<file path="config.mk">
export PLATFORM = ihp-sg13g2
export DESIGN_NAME = unsigned8b_err_metric_accum_flat
export DESIGN_NICKNAME = d
export VERILOG_FILES = /design/src/rtl/unsigned8b_err_metric_accum_if.sv /design/src/rtl/unsigned8b_err_metric_accum.sv /design/src/flat_wrapper.sv
export SDC_FILE = /design/constraint.sdc
export NUM_CORES = 1
export LEC_CHECK = 0
export BUFFER_PORTS_ARGS = -buffer_cell sg13g2_buf_2
export CAP_MARGIN = 20
export CORE_MARGIN = 20
export CORE_UTILIZATION = 33
export CTS_CLUSTER_SIZE = 6
export DETAILED_ROUTE_END_ITERATION = 8
export PLACE_DENSITY = 0.56
export SYNTH_ARGS = -nofsm -noshare
export SYNTH_HDL_FRONTEND = slang
export SYNTH_SLANG_ARGS = --single-unit
</file>
<file path="constraint.sdc">
create_clock -name clk -period 4.8 [get_ports clk]
set_input_delay 0.24 -clock clk [delete_from_list [all_inputs] [get_ports clk]]
set_output_delay 0.24 -clock clk [all_outputs]
set_load 0.01 [all_outputs]
</file>
<file path="src/rtl/unsigned8b_err_metric_accum_if.sv">
// Sample stream, campaign control and result bus of the approximate-multiplier error-metric accumulator.
// The master feeds samples and starts campaigns; the slave is the accumulator.
interface unsigned8b_err_metric_accum_if #(
    parameter int W     = 8,
    parameter int CNT_W = 2*W+1,
    parameter int SAE_W = 2*W+CNT_W,
    parameter int SSE_W = 4*W+CNT_W
);
    logic             start;
    logic [CNT_W-1:0] num_samples;
    logic             in_valid;
    logic             in_ready;
    logic [W-1:0]     in_x;
    logic [W-1:0]     in_y;
    logic [2*W-1:0]   in_z;
    logic             busy;
    logic             done;
    logic [CNT_W-1:0] sample_cnt;
    logic [CNT_W-1:0] err_cnt;
    logic [2*W-1:0]   max_abs_err;
    logic [SAE_W-1:0] sum_abs_err;
    logic [SSE_W-1:0] sum_sq_err;

    modport master (
        output start, num_samples, in_valid, in_x, in_y, in_z,
        input  in_ready, busy, done, sample_cnt, err_cnt, max_abs_err, sum_abs_err, sum_sq_err
    );

    modport slave (
        input  start, num_samples, in_valid, in_x, in_y, in_z,
        output in_ready, busy, done, sample_cnt, err_cnt, max_abs_err, sum_abs_err, sum_sq_err
    );
endinterface

</file>
<file path="src/rtl/unsigned8b_err_metric_accum.sv">
// Scores an approximate WxW multiplier: recomputes x*y for each streamed sample and accumulates
// sum |e|, sum e^2, max |e|, nonzero-error count and sample count over one campaign per start.
module unsigned8b_err_metric_accum #(
    parameter int W     = 8,
    parameter int CNT_W = 2*W+1,
    parameter int SAE_W = 2*W+CNT_W,
    parameter int SSE_W = 4*W+CNT_W
) (
    input logic clk,
    input logic rst_n,
    unsigned8b_err_metric_accum_if.slave bus
);
    typedef enum logic [1:0] {IDLE, RUN, DRAIN, DONE} state_e;

    localparam int SAE_X = ((SAE_W > 2*W) ? SAE_W : 2*W) + 1;
    localparam int SSE_X = ((SSE_W > 4*W) ? SSE_W : 4*W) + 1;

    state_e           state_q, state_d;
    logic [CNT_W-1:0] numLat_q, numLat_d;
    logic [CNT_W-1:0] acceptCnt_q, acceptCnt_d;
    logic             inReady, accept, clearRes;

    logic             inV_q;
    logic [W-1:0]     inX_q, inY_q;
    logic [2*W-1:0]   inZ_q;
    logic             s1V_q;
    logic [2*W:0]     s1Err_q;
    logic [2*W-1:0]   s1Abs_q;

    logic [CNT_W-1:0] sampleCnt_q, sampleCnt_d;
    logic [CNT_W-1:0] errCnt_q, errCnt_d;
    logic [2*W-1:0]   maxAbs_q, maxAbs_d;
    logic [SAE_W-1:0] sumAbs_q, sumAbs_d;
    logic [SSE_W-1:0] sumSq_q, sumSq_d;

    logic [2*W-1:0]   exactC;
    logic [2*W:0]     errC, negErrC;
    logic [2*W-1:0]   absC;
    logic [4*W-1:0]   sq;
    logic [CNT_W:0]   sampleSum, errSum;
    logic [SAE_X-1:0] saeSum;
    logic [SSE_X-1:0] sseSum;

    assign inReady = (state_q == RUN) && (acceptCnt_q < numLat_q);
    assign accept  = inReady && bus.in_valid;

    always_comb begin
        state_d     = state_q;
        numLat_d    = numLat_q;
        acceptCnt_d = acceptCnt_q;
        clearRes    = 1'b0;
        unique case (state_q)
            IDLE, DONE: begin
                if (bus.start) begin
                    clearRes    = 1'b1;
                    acceptCnt_d = '0;
                    numLat_d    = bus.num_samples;
                    state_d     = (bus.num_samples == '0) ? DONE : RUN;
                end
            end
            RUN: begin
                if (accept) begin
                    acceptCnt_d = acceptCnt_q + CNT_W'(1);
                    if (acceptCnt_d == numLat_q) state_d = DRAIN;
                end
            end
            // Leaving when only S1 is occupied lets DONE rise on the same edge as the final update.
            DRAIN: begin
                if (!inV_q) state_d = DONE;
            end
            default: state_d = IDLE;
        endcase
    end

    always_ff @(posedge clk or negedge rst_n) begin
        if (!rst_n) begin
            state_q     <= IDLE;
            numLat_q    <= '0;
            acceptCnt_q <= '0;
        end else begin
            state_q     <= state_d;
            numLat_q    <= numLat_d;
            acceptCnt_q <= acceptCnt_d;
        end
    end

    assign exactC  = {{W{1'b0}}, inX_q} * {{W{1'b0}}, inY_q};
    assign errC    = {1'b0, inZ_q} - {1'b0, exactC};
    assign negErrC = -errC;
    assign absC    = errC[2*W] ? negErrC[2*W-1:0] : errC[2*W-1:0];

    // Accepted samples are captured first, then S1 holds e and |e| for the accumulate stage.
    always_ff @(posedge clk or negedge rst_n) begin
        if (!rst_n) begin
            inV_q   <= 1'b0;
            inX_q   <= '0;
            inY_q   <= '0;
            inZ_q   <= '0;
            s1V_q   <= 1'b0;
            s1Err_q <= '0;
            s1Abs_q <= '0;
        end else begin
            inV_q <= accept;
            if (accept) begin
                inX_q <= bus.in_x;
                inY_q <= bus.in_y;
                inZ_q <= bus.in_z;
            end
            s1V_q <= inV_q;
            if (inV_q) begin
                s1Err_q <= errC;
                s1Abs_q <= absC;
            end
        end
    end

    assign sq        = {{2*W{1'b0}}, s1Abs_q} * {{2*W{1'b0}}, s1Abs_q};
    assign sampleSum = {1'b0, sampleCnt_q} + (CNT_W+1)'(1);
    assign errSum    = {1'b0, errCnt_q} + (CNT_W+1)'(s1Err_q != '0);
    assign saeSum    = SAE_X'(sumAbs_q) + SAE_X'(s1Abs_q);
    assign sseSum    = SSE_X'(sumSq_q) + SSE_X'(sq);

    // Every accumulator sticks at all-ones instead of wrapping when the widths are narrowed.
    always_comb begin
        sampleCnt_d = sampleSum[CNT_W] ? '1 : sampleSum[CNT_W-1:0];
        errCnt_d    = errSum[CNT_W] ? '1 : errSum[CNT_W-1:0];
        maxAbs_d    = (s1Abs_q > maxAbs_q) ? s1Abs_q : maxAbs_q;
        sumAbs_d    = (saeSum > SAE_X'({SAE_W{1'b1}})) ? '1 : saeSum[SAE_W-1:0];
        sumSq_d     = (sseSum > SSE_X'({SSE_W{1'b1}})) ? '1 : sseSum[SSE_W-1:0];
    end

    always_ff @(posedge clk or negedge rst_n) begin
        if (!rst_n) begin
            sampleCnt_q <= '0;
            errCnt_q    <= '0;
            maxAbs_q    <= '0;
            sumAbs_q    <= '0;
            sumSq_q     <= '0;
        end else if (clearRes) begin
            sampleCnt_q <= '0;
            errCnt_q    <= '0;
            maxAbs_q    <= '0;
            sumAbs_q    <= '0;
            sumSq_q     <= '0;
        end else if (s1V_q) begin
            sampleCnt_q <= sampleCnt_d;
            errCnt_q    <= errCnt_d;
            maxAbs_q    <= maxAbs_d;
            sumAbs_q    <= sumAbs_d;
            sumSq_q     <= sumSq_d;
        end
    end

    assign bus.in_ready    = inReady;
    assign bus.busy        = (state_q == RUN) || (state_q == DRAIN);
    assign bus.done        = (state_q == DONE);
    assign bus.sample_cnt  = sampleCnt_q;
    assign bus.err_cnt     = errCnt_q;
    assign bus.max_abs_err = maxAbs_q;
    assign bus.sum_abs_err = sumAbs_q;
    assign bus.sum_sq_err  = sumSq_q;
endmodule

</file>
<file path="src/flat_wrapper.sv">
// flat-port wrapper written by rule: the top's interface ports become plain ports
module unsigned8b_err_metric_accum_flat 
#(
    parameter int W     = 8,
    parameter int CNT_W = 2*W+1,
    parameter int SAE_W = 2*W+CNT_W,
    parameter int SSE_W = 4*W+CNT_W
)
  (clk, rst_n, bus_start, bus_num_samples, bus_in_valid, bus_in_x, bus_in_y, bus_in_z, bus_in_ready, bus_busy, bus_done, bus_sample_cnt, bus_err_cnt, bus_max_abs_err, bus_sum_abs_err, bus_sum_sq_err);
  unsigned8b_err_metric_accum_if #(.W(W), .CNT_W(CNT_W), .SAE_W(SAE_W), .SSE_W(SSE_W)) bus_i ();
  input logic clk;
  input logic rst_n;
  input wire logic [$bits(bus_i.start)-1:0] bus_start;
  input wire logic [$bits(bus_i.num_samples)-1:0] bus_num_samples;
  input wire logic [$bits(bus_i.in_valid)-1:0] bus_in_valid;
  input wire logic [$bits(bus_i.in_x)-1:0] bus_in_x;
  input wire logic [$bits(bus_i.in_y)-1:0] bus_in_y;
  input wire logic [$bits(bus_i.in_z)-1:0] bus_in_z;
  output wire logic [$bits(bus_i.in_ready)-1:0] bus_in_ready;
  output wire logic [$bits(bus_i.busy)-1:0] bus_busy;
  output wire logic [$bits(bus_i.done)-1:0] bus_done;
  output wire logic [$bits(bus_i.sample_cnt)-1:0] bus_sample_cnt;
  output wire logic [$bits(bus_i.err_cnt)-1:0] bus_err_cnt;
  output wire logic [$bits(bus_i.max_abs_err)-1:0] bus_max_abs_err;
  output wire logic [$bits(bus_i.sum_abs_err)-1:0] bus_sum_abs_err;
  output wire logic [$bits(bus_i.sum_sq_err)-1:0] bus_sum_sq_err;
  assign bus_i.start = bus_start;
  assign bus_i.num_samples = bus_num_samples;
  assign bus_i.in_valid = bus_in_valid;
  assign bus_i.in_x = bus_in_x;
  assign bus_i.in_y = bus_in_y;
  assign bus_i.in_z = bus_in_z;
  assign bus_in_ready = bus_i.in_ready;
  assign bus_busy = bus_i.busy;
  assign bus_done = bus_i.done;
  assign bus_sample_cnt = bus_i.sample_cnt;
  assign bus_err_cnt = bus_i.err_cnt;
  assign bus_max_abs_err = bus_i.max_abs_err;
  assign bus_sum_abs_err = bus_i.sum_abs_err;
  assign bus_sum_sq_err = bus_i.sum_sq_err;
  unsigned8b_err_metric_accum #(.W(W), .CNT_W(CNT_W), .SAE_W(SAE_W), .SSE_W(SSE_W)) u_core (.clk(clk), .rst_n(rst_n), .bus(bus_i));
endmodule
</file>
==> results.md, run 1 <==
* Status: finished, final reports clean
* Placed wire-length estimate at 102000 um
* Metal4 WL post-DR at 3480 um
* Worst setup EP type: flip-flop
* Synthesized cell area at 52800 um^2
* Vias in the first global route at 28100
* Final hold slack at 0.135 ns
* Share of layout cells above drive strength 1 at 0.0890
* # nets final at 4583
* Total CTS buffers at 48
* Max Clock Skew at 0.0233 ns
* Post-Syn Instances at 4287
* Ant diodes at 0
* Critical-path top delay cell: dfrbpq_1
* Netlist cell types at 40
* Total GRT Usage at 0.0806
* Syn Area/Cell at 12.3 um^2
* Ys flop type: dfrbpq_1
* Initial antenna violation count at 0
* Hold Path Class: in -> reg
* Htree depth at 3
* Final hold violation count at 0
* Area grow syn2layout at 5.95%
* Slew Viols, Final at 0
* Die area at 194000 um^2
* Post-route setup TNS at 0 ns
* Period utilization at 0.957
* Setup violations, final at 0
* Register area share after synthesis at 0.217
* I/O Buffers at 187
* Largest fanout on the critical path at 8
* # rows at 105
* CP Data Required Time at 4.96 ns
* Via count at 28800
* Worst endpoint data arrival time at 4.75 ns
* CTS tree: done
* I/O Pins at 188
* Most frequent CP cell: buf_1
* Metal2 WL at 61900 um
* Vias/cell at 6.37
* First-pass GRT wire length at 189000 um
* Drt total wl at 126000 um
* GRT overflow at 0
* Startpoint types: flip-flop
* Mapped Nets at 4340
* Minimum clock period at 4.59 ns
* Largest net degree at the start of global routing at 9
* Core Footprint at 159000 um^2
* CTS Hold Bufs at 0
* Metal3 routed WL at 60500 um
* RSZ-0062 raised after global routing: yes
* Max-fanout violation count at 0
* Tapcell Cnt at 0
* CTS Sinks at 234
* Fmax at 218 MHz
* Gpl congestion at 0.514
* CTS clk-pin slew, worst paths at 0.03 ns
* Clock tree buffer depth at 3
* First-pass detailed-route iteration total at 5
* Drt drc at 0
* Max-cap violations at 0
* Number of DRC markers in iteration 0 at 1393
* Die height at 440 um
* Worst skew pair latency at 0.29 ns
* WL per Instance at 27.8 um
* Critical Path Max Stage Delay at 0.25 ns
* DRT antenna net count at 0
* Fin worst setup slack at 0.208 ns
* Register bit total from synthesis at 234
* DP Worst Slack at 0.0971 ns
* Relative slew slack at 0.767
* Critical path class: reg -> reg
* Starting Density at 0.333
* Synth warnings at 1
* Root buf cell: buf_16
* Die span in x at 440 um
* Worst Tran Pin Value at 0.584 ns
## per-layer routing
metal	part of all wire	vias to the layer above	GRT usage
Metal2	0.49	13200	0.182
Metal4	0.028	8	0.000793
Metal5	0.00027	-	0
Metal3	0.48	541	0.143
Metal1	-	15100	-
## registers in the layout, indices dropped and copies added (netlist names), 2 cells and up
| name | count |
|---|---|
| u_core.s1Abs_q | 16 |
| u_core.s1Err_q | 16 |
| u_core.inX_q | 8 |
| u_core.bus.sample_cnt | 17 |
| u_core.bus.sum_abs_err | 33 |
| u_core.bus.sum_sq_err | 49 |
| u_core.bus.err_cnt | 17 |
| u_core.numLat_q | 17 |
| u_core.acceptCnt_q | 17 |
| u_core.state_q | 2 |
| u_core.inY_q | 8 |
| u_core.inZ_q | 16 |
| u_core.bus.max_abs_err | 16 |
## what timing repair did
action,in CTS,in global routing
setup endpoints to repair,0,60
setup buffers,0,160
gates resized for setup,0,48
endpoints found under the hold margin,0,0
## stage by stage
| stage | util | area (um^2) | std cells |
|---|---|---|---|
| after floorplan | - | 52800 | 4287 |
| after global placement | 0.330 | 52200 | 4320 |
| after detailed placement | 0.330 | 52200 | 4320 |
| after CTS | 0.344 | 54500 | 4369 |
| after global routing | 0.353 | 55900 | 4529 |
| final | 0.353 | 55900 | 4529 |
## cell families (layout without fill, tap and decap cells)
logic type / count (synthesis) / in the layout / synth area share
and+or+nand+nor: 1759 / 1759 / 0.290
AOI/OAI and AO/OA: 952 / 952 / 0.184
xor gates and xnor gates: 570 / 570 / 0.157
buffers and inverters: 659 / 901 / 0.113
DFF: 234 / 234 / 0.217
muxes: 113 / 113 / 0.0389
## synthesized netlist by cell type, types with 94 or more instances
master | number | share of area
mux2_1 | 113 | 0.039
nand3_1 | 118 | 0.020
a22oi_1 | 100 | 0.021
buf_1 | 347 | 0.048
xnor2_1 | 410 | 0.11
xor2_1 | 160 | 0.044
and2_1 | 159 | 0.027
nor2_1 | 330 | 0.045
a21oi_1 | 306 | 0.053
nand2b_1 | 111 | 0.019
inv_1 | 113 | 0.012
nand2_1 | 486 | 0.067
a221oi_1 | 108 | 0.030
o21ai_1 | 352 | 0.061
dfrbpq_1 | 234 | 0.22
nor3_1 | 143 | 0.025
buf_2 | 94 | 0.016
## critical path, delay by kind of cell (launching register included)
| kind | cells | cell delay (ns) |
|---|---|---|
| buffers and inverters | 28 | 2.16 |
| XOR/XNOR | 10 | 1.48 |
| AND/OR/NAND/NOR | 5 | 0.55 |
| flip-flops | 1 | 0.25 |
## layout make-up
class / count / area [um^2]
Clock buffer: 49 / 2220
Inverter: 117 / 650
Sequential cell: 234 / 11500
Timing Repair Buffer: 735 / 6090
Multi-Input combinational cell: 3394 / 35500
Fill cell: 10600 / 103000
## path summary, 6_finish.rpt
kind | cells after the start | start | slack [ns] | to
hold / removal | 3 | bus_in_z[0] | 0.13 | u_core.inZ_q[0]
setup reg to reg | 43 | u_core.s1Abs_q[1] | 0.21 | u_core.bus.sum_sq_err[12]
min in group asynchronous | 1 | rst_n | 0.24 | u_core.bus.err_cnt[8]
hold reg to reg | 2 | u_core.s1Err_q[14] | 0.29 | u_core.s1Err_q[14]
max in group asynchronous | 6 | rst_n | 3.30 | u_core.s1Abs_q[8]
setup / recovery | 43 | u_core.s1Abs_q[1] | 0.21 | u_core.bus.sum_sq_err[12]
## cell usage in the layout, fill, tap and decap left out, types with 33 or more instances in the layout
cell and instances:
a22oi_1 100, a21o_1 81, a21oi_1 301, buf_2 277, buf_16 49, o21ai_1 352
inv_1 112, a221oi_1 108, and3_1 51, nor2b_1 73, nand2b_1 111, dfrbpq_1 227
and2_1 159, nor4_1 34, nand2_1 478, xnor2_1 410, or2_1 79, nor2_1 326
nor3_1 141, xor2_1 160, and4_1 33, buf_1 437, nand3_1 118, nand4_1 70
mux2_1 113
Power of run 1 is not shown: default switching activity piles up to over one toggle a cycle in this logic, so the estimate is an artifact.
==> inputs of run 2 (changes only) <==
PLACE_DENSITY = not set   (was 0.56)
==> results.md, run 2 (same netlist as run 1, synthesis figures left out) <==
* Status: finished, final reports clean
* Die area at 194000 um^2 (unchanged)
* Share of layout cells above drive strength 1 at 0.0752 (-0.0138)
* Die height at 440 um (unchanged)
* Period utilization at 0.947 (-0.00927)
* Drt total wl at 123000 um (-2.5%)
* Max-cap violations at 0 (unchanged)
* I/O Pins at 188 (unchanged)
* Metal4 WL post-DR at 5220 um (+50%)
* Htree depth at 3 (unchanged)
* Startpoint types: flip-flop
* WL per Instance at 27.5 um (-1.2%)
* Placed wire-length estimate at 101000 um (-1.5%)
* Initial antenna violation count at 0 (unchanged)
* Setup violations, final at 0 (unchanged)
* Commonest non-fill, non-tap cell in the layout: nand2_1
* Max Clock Skew at 0.0213 ns (-0.00202 ns)
* # nets final at 4523 (-1.3%)
* Reg2reg setup slack at 0.25 ns (+0.04 ns)
* Die span in x at 440 um (unchanged)
* Starting Density at 0.333 (unchanged)
* Slew Viols, Final at 0 (unchanged)
* Root buf cell: buf_16
* Largest fanout on the critical path at 8 (unchanged)
* Relative slew slack at 0.781 (+0.0137)
* Fmax at 220 MHz (+0.98%)
* Area grow syn2layout at 4.66%
* Max-fanout violation count at 0 (unchanged)
* Minimum clock period at 4.55 ns (-0.0445 ns)
* Total GRT Usage at 0.0790 (-0.00162)
* Ant diodes at 0 (unchanged)
* Worst skew pair latency at 0.29 ns (about the same)
* RSZ-0062 raised after global routing: yes
* Critical-path top delay cell: dfrbpq_1
* CTS clk-pin slew, worst paths at 0.03 ns (about the same)
* Tapcell Cnt at 0 (unchanged)
* Most frequent cells in the layout: nand2_1 (481), buf_1 (431), xnor2_1 (410)
* Gpl congestion at 0.517 (+0.58%)
* Core Footprint at 159000 um^2 (unchanged)
* Vias in the first global route at 27900 (-0.43%)
* I/O Buffers at 187 (unchanged)
* Worst setup EP type: flip-flop
* CTS Sinks at 234 (unchanged)
* Worst Tran Pin Value at 0.550 ns (-0.0344 ns)
* Total CTS buffers at 48 (unchanged)
* # rows at 105 (unchanged)
* Metal2 WL at 61300 um (-0.98%)
* Finished Layout Cells at 4469 (-1.3%)
* Hold Path Class: in -> reg
* Largest net degree at the start of global routing at 9 (unchanged)
* Clock tree buffer depth at 3 (unchanged)
* Metal3 routed WL at 56100 um (-7.4%)
* Max reg flops at 49 (unchanged)
* CTS Hold Bufs at 0 (unchanged)
* CP Data Required Time at 4.95 ns (about the same)
* Final hold violation count at 0 (unchanged)
* CTS tree: done
* Via count at 29100 (+0.82%)
* GRT overflow at 0 (unchanged)
* Critical path class: reg -> reg
* First-pass detailed-route iteration total at 5 (unchanged)
* First-pass GRT wire length at 187000 um (-1.1%)
* Vias/cell at 6.51 (+2.2%)
* DRT antenna net count at 0 (unchanged)
* Area occupied by multi-input gates at 35400 um^2 (-0.10%)
* Fill count at 10500 (-0.58%)
* Worst endpoint data arrival time at 4.69 ns (-0.06 ns)
* Drt drc at 0 (unchanged)
* FF+latch area at 11500 um^2 (about the same)
* Placed cell count at 4344 (+0.56%)
* Number of DRC markers in iteration 0 at 1843 (+32%)
* Critical Path Max Stage Delay at 0.28 ns (+0.03 ns)
==> run 2: changes by cell type in the layout (fill, tap and decap cells not counted), sizes merged <==
| cell | delta |
|---|---|
| buf | -60 |
==> run 2: metrics by stage <==
step / hold WS [ns] / util / setup slack [ns] / setup TNS (ns) / cell area (um^2)
floorplan: 0.195 / - / 0.766 / 0 / 52800
global placement: 0.276 / 0.330 / 0.252 / 0 / 52300
detailed placement: 0.283 / 0.330 / 0.144 / 0 / 52300
CTS: 0.0822 / 0.344 / 0.144 / 0 / 54500
global route: 0.0897 / 0.348 / -0.0761 / -1.03 / 55200
finish: 0.140 / 0.348 / 0.253 / 0 / 55200
==> run 2: cell type report <==
cell class | count | area share
Clock buffer | 49 | 0.0402
Inverter | 117 | 0.0118
Multi-Input combinational cell | 3394 | 0.642
Sequential cell | 234 | 0.208
Timing Repair Buffer | 675 | 0.0988
==> run 2: worst max-delay path: cells and delay by family (launching register included) <==
kind            cells  cell delay, ns
compound gates      7            1.06
xor+xnor            2            0.47
buf+inv             4            0.52
flops               1            0.28
mux                 1            0.27
simple gates       14            1.81
==> run 2: path summary, 6_finish.rpt <==
path | from | depth (start not counted) | end
max | u_core.s1Abs_q[6] | 28 | u_core.bus.sum_sq_err[47]
min | bus_num_samples[3] | 3 | u_core.numLat_q[3]
max reg2reg | u_core.s1Abs_q[6] | 28 | u_core.bus.sum_sq_err[47]
min reg2reg | u_core.s1Err_q[1] | 2 | u_core.s1Err_q[1]
max in group asynchronous | rst_n | 6 | u_core.inZ_q[3]
min in group asynchronous | rst_n | 2 | u_core.bus.err_cnt[12]
==> run 2: timing repair <==
| item | in CTS | in global routing |
|---|---|---|
| setup buffers | 0 | 76 |
| gates resized for setup | 0 | 22 |
| setup endpoints to repair | 0 | 60 |
==> run 2: per-layer routing <==
metal   global-route usage  share of wire  vias up
Metal1                   -              -    15000
Metal2               0.186           0.50    13300
Metal3               0.132           0.46      800
Metal4             0.00270          0.043       20
Metal5            0.000469         0.0022        -
Power of run 2 is left out for the same reason.
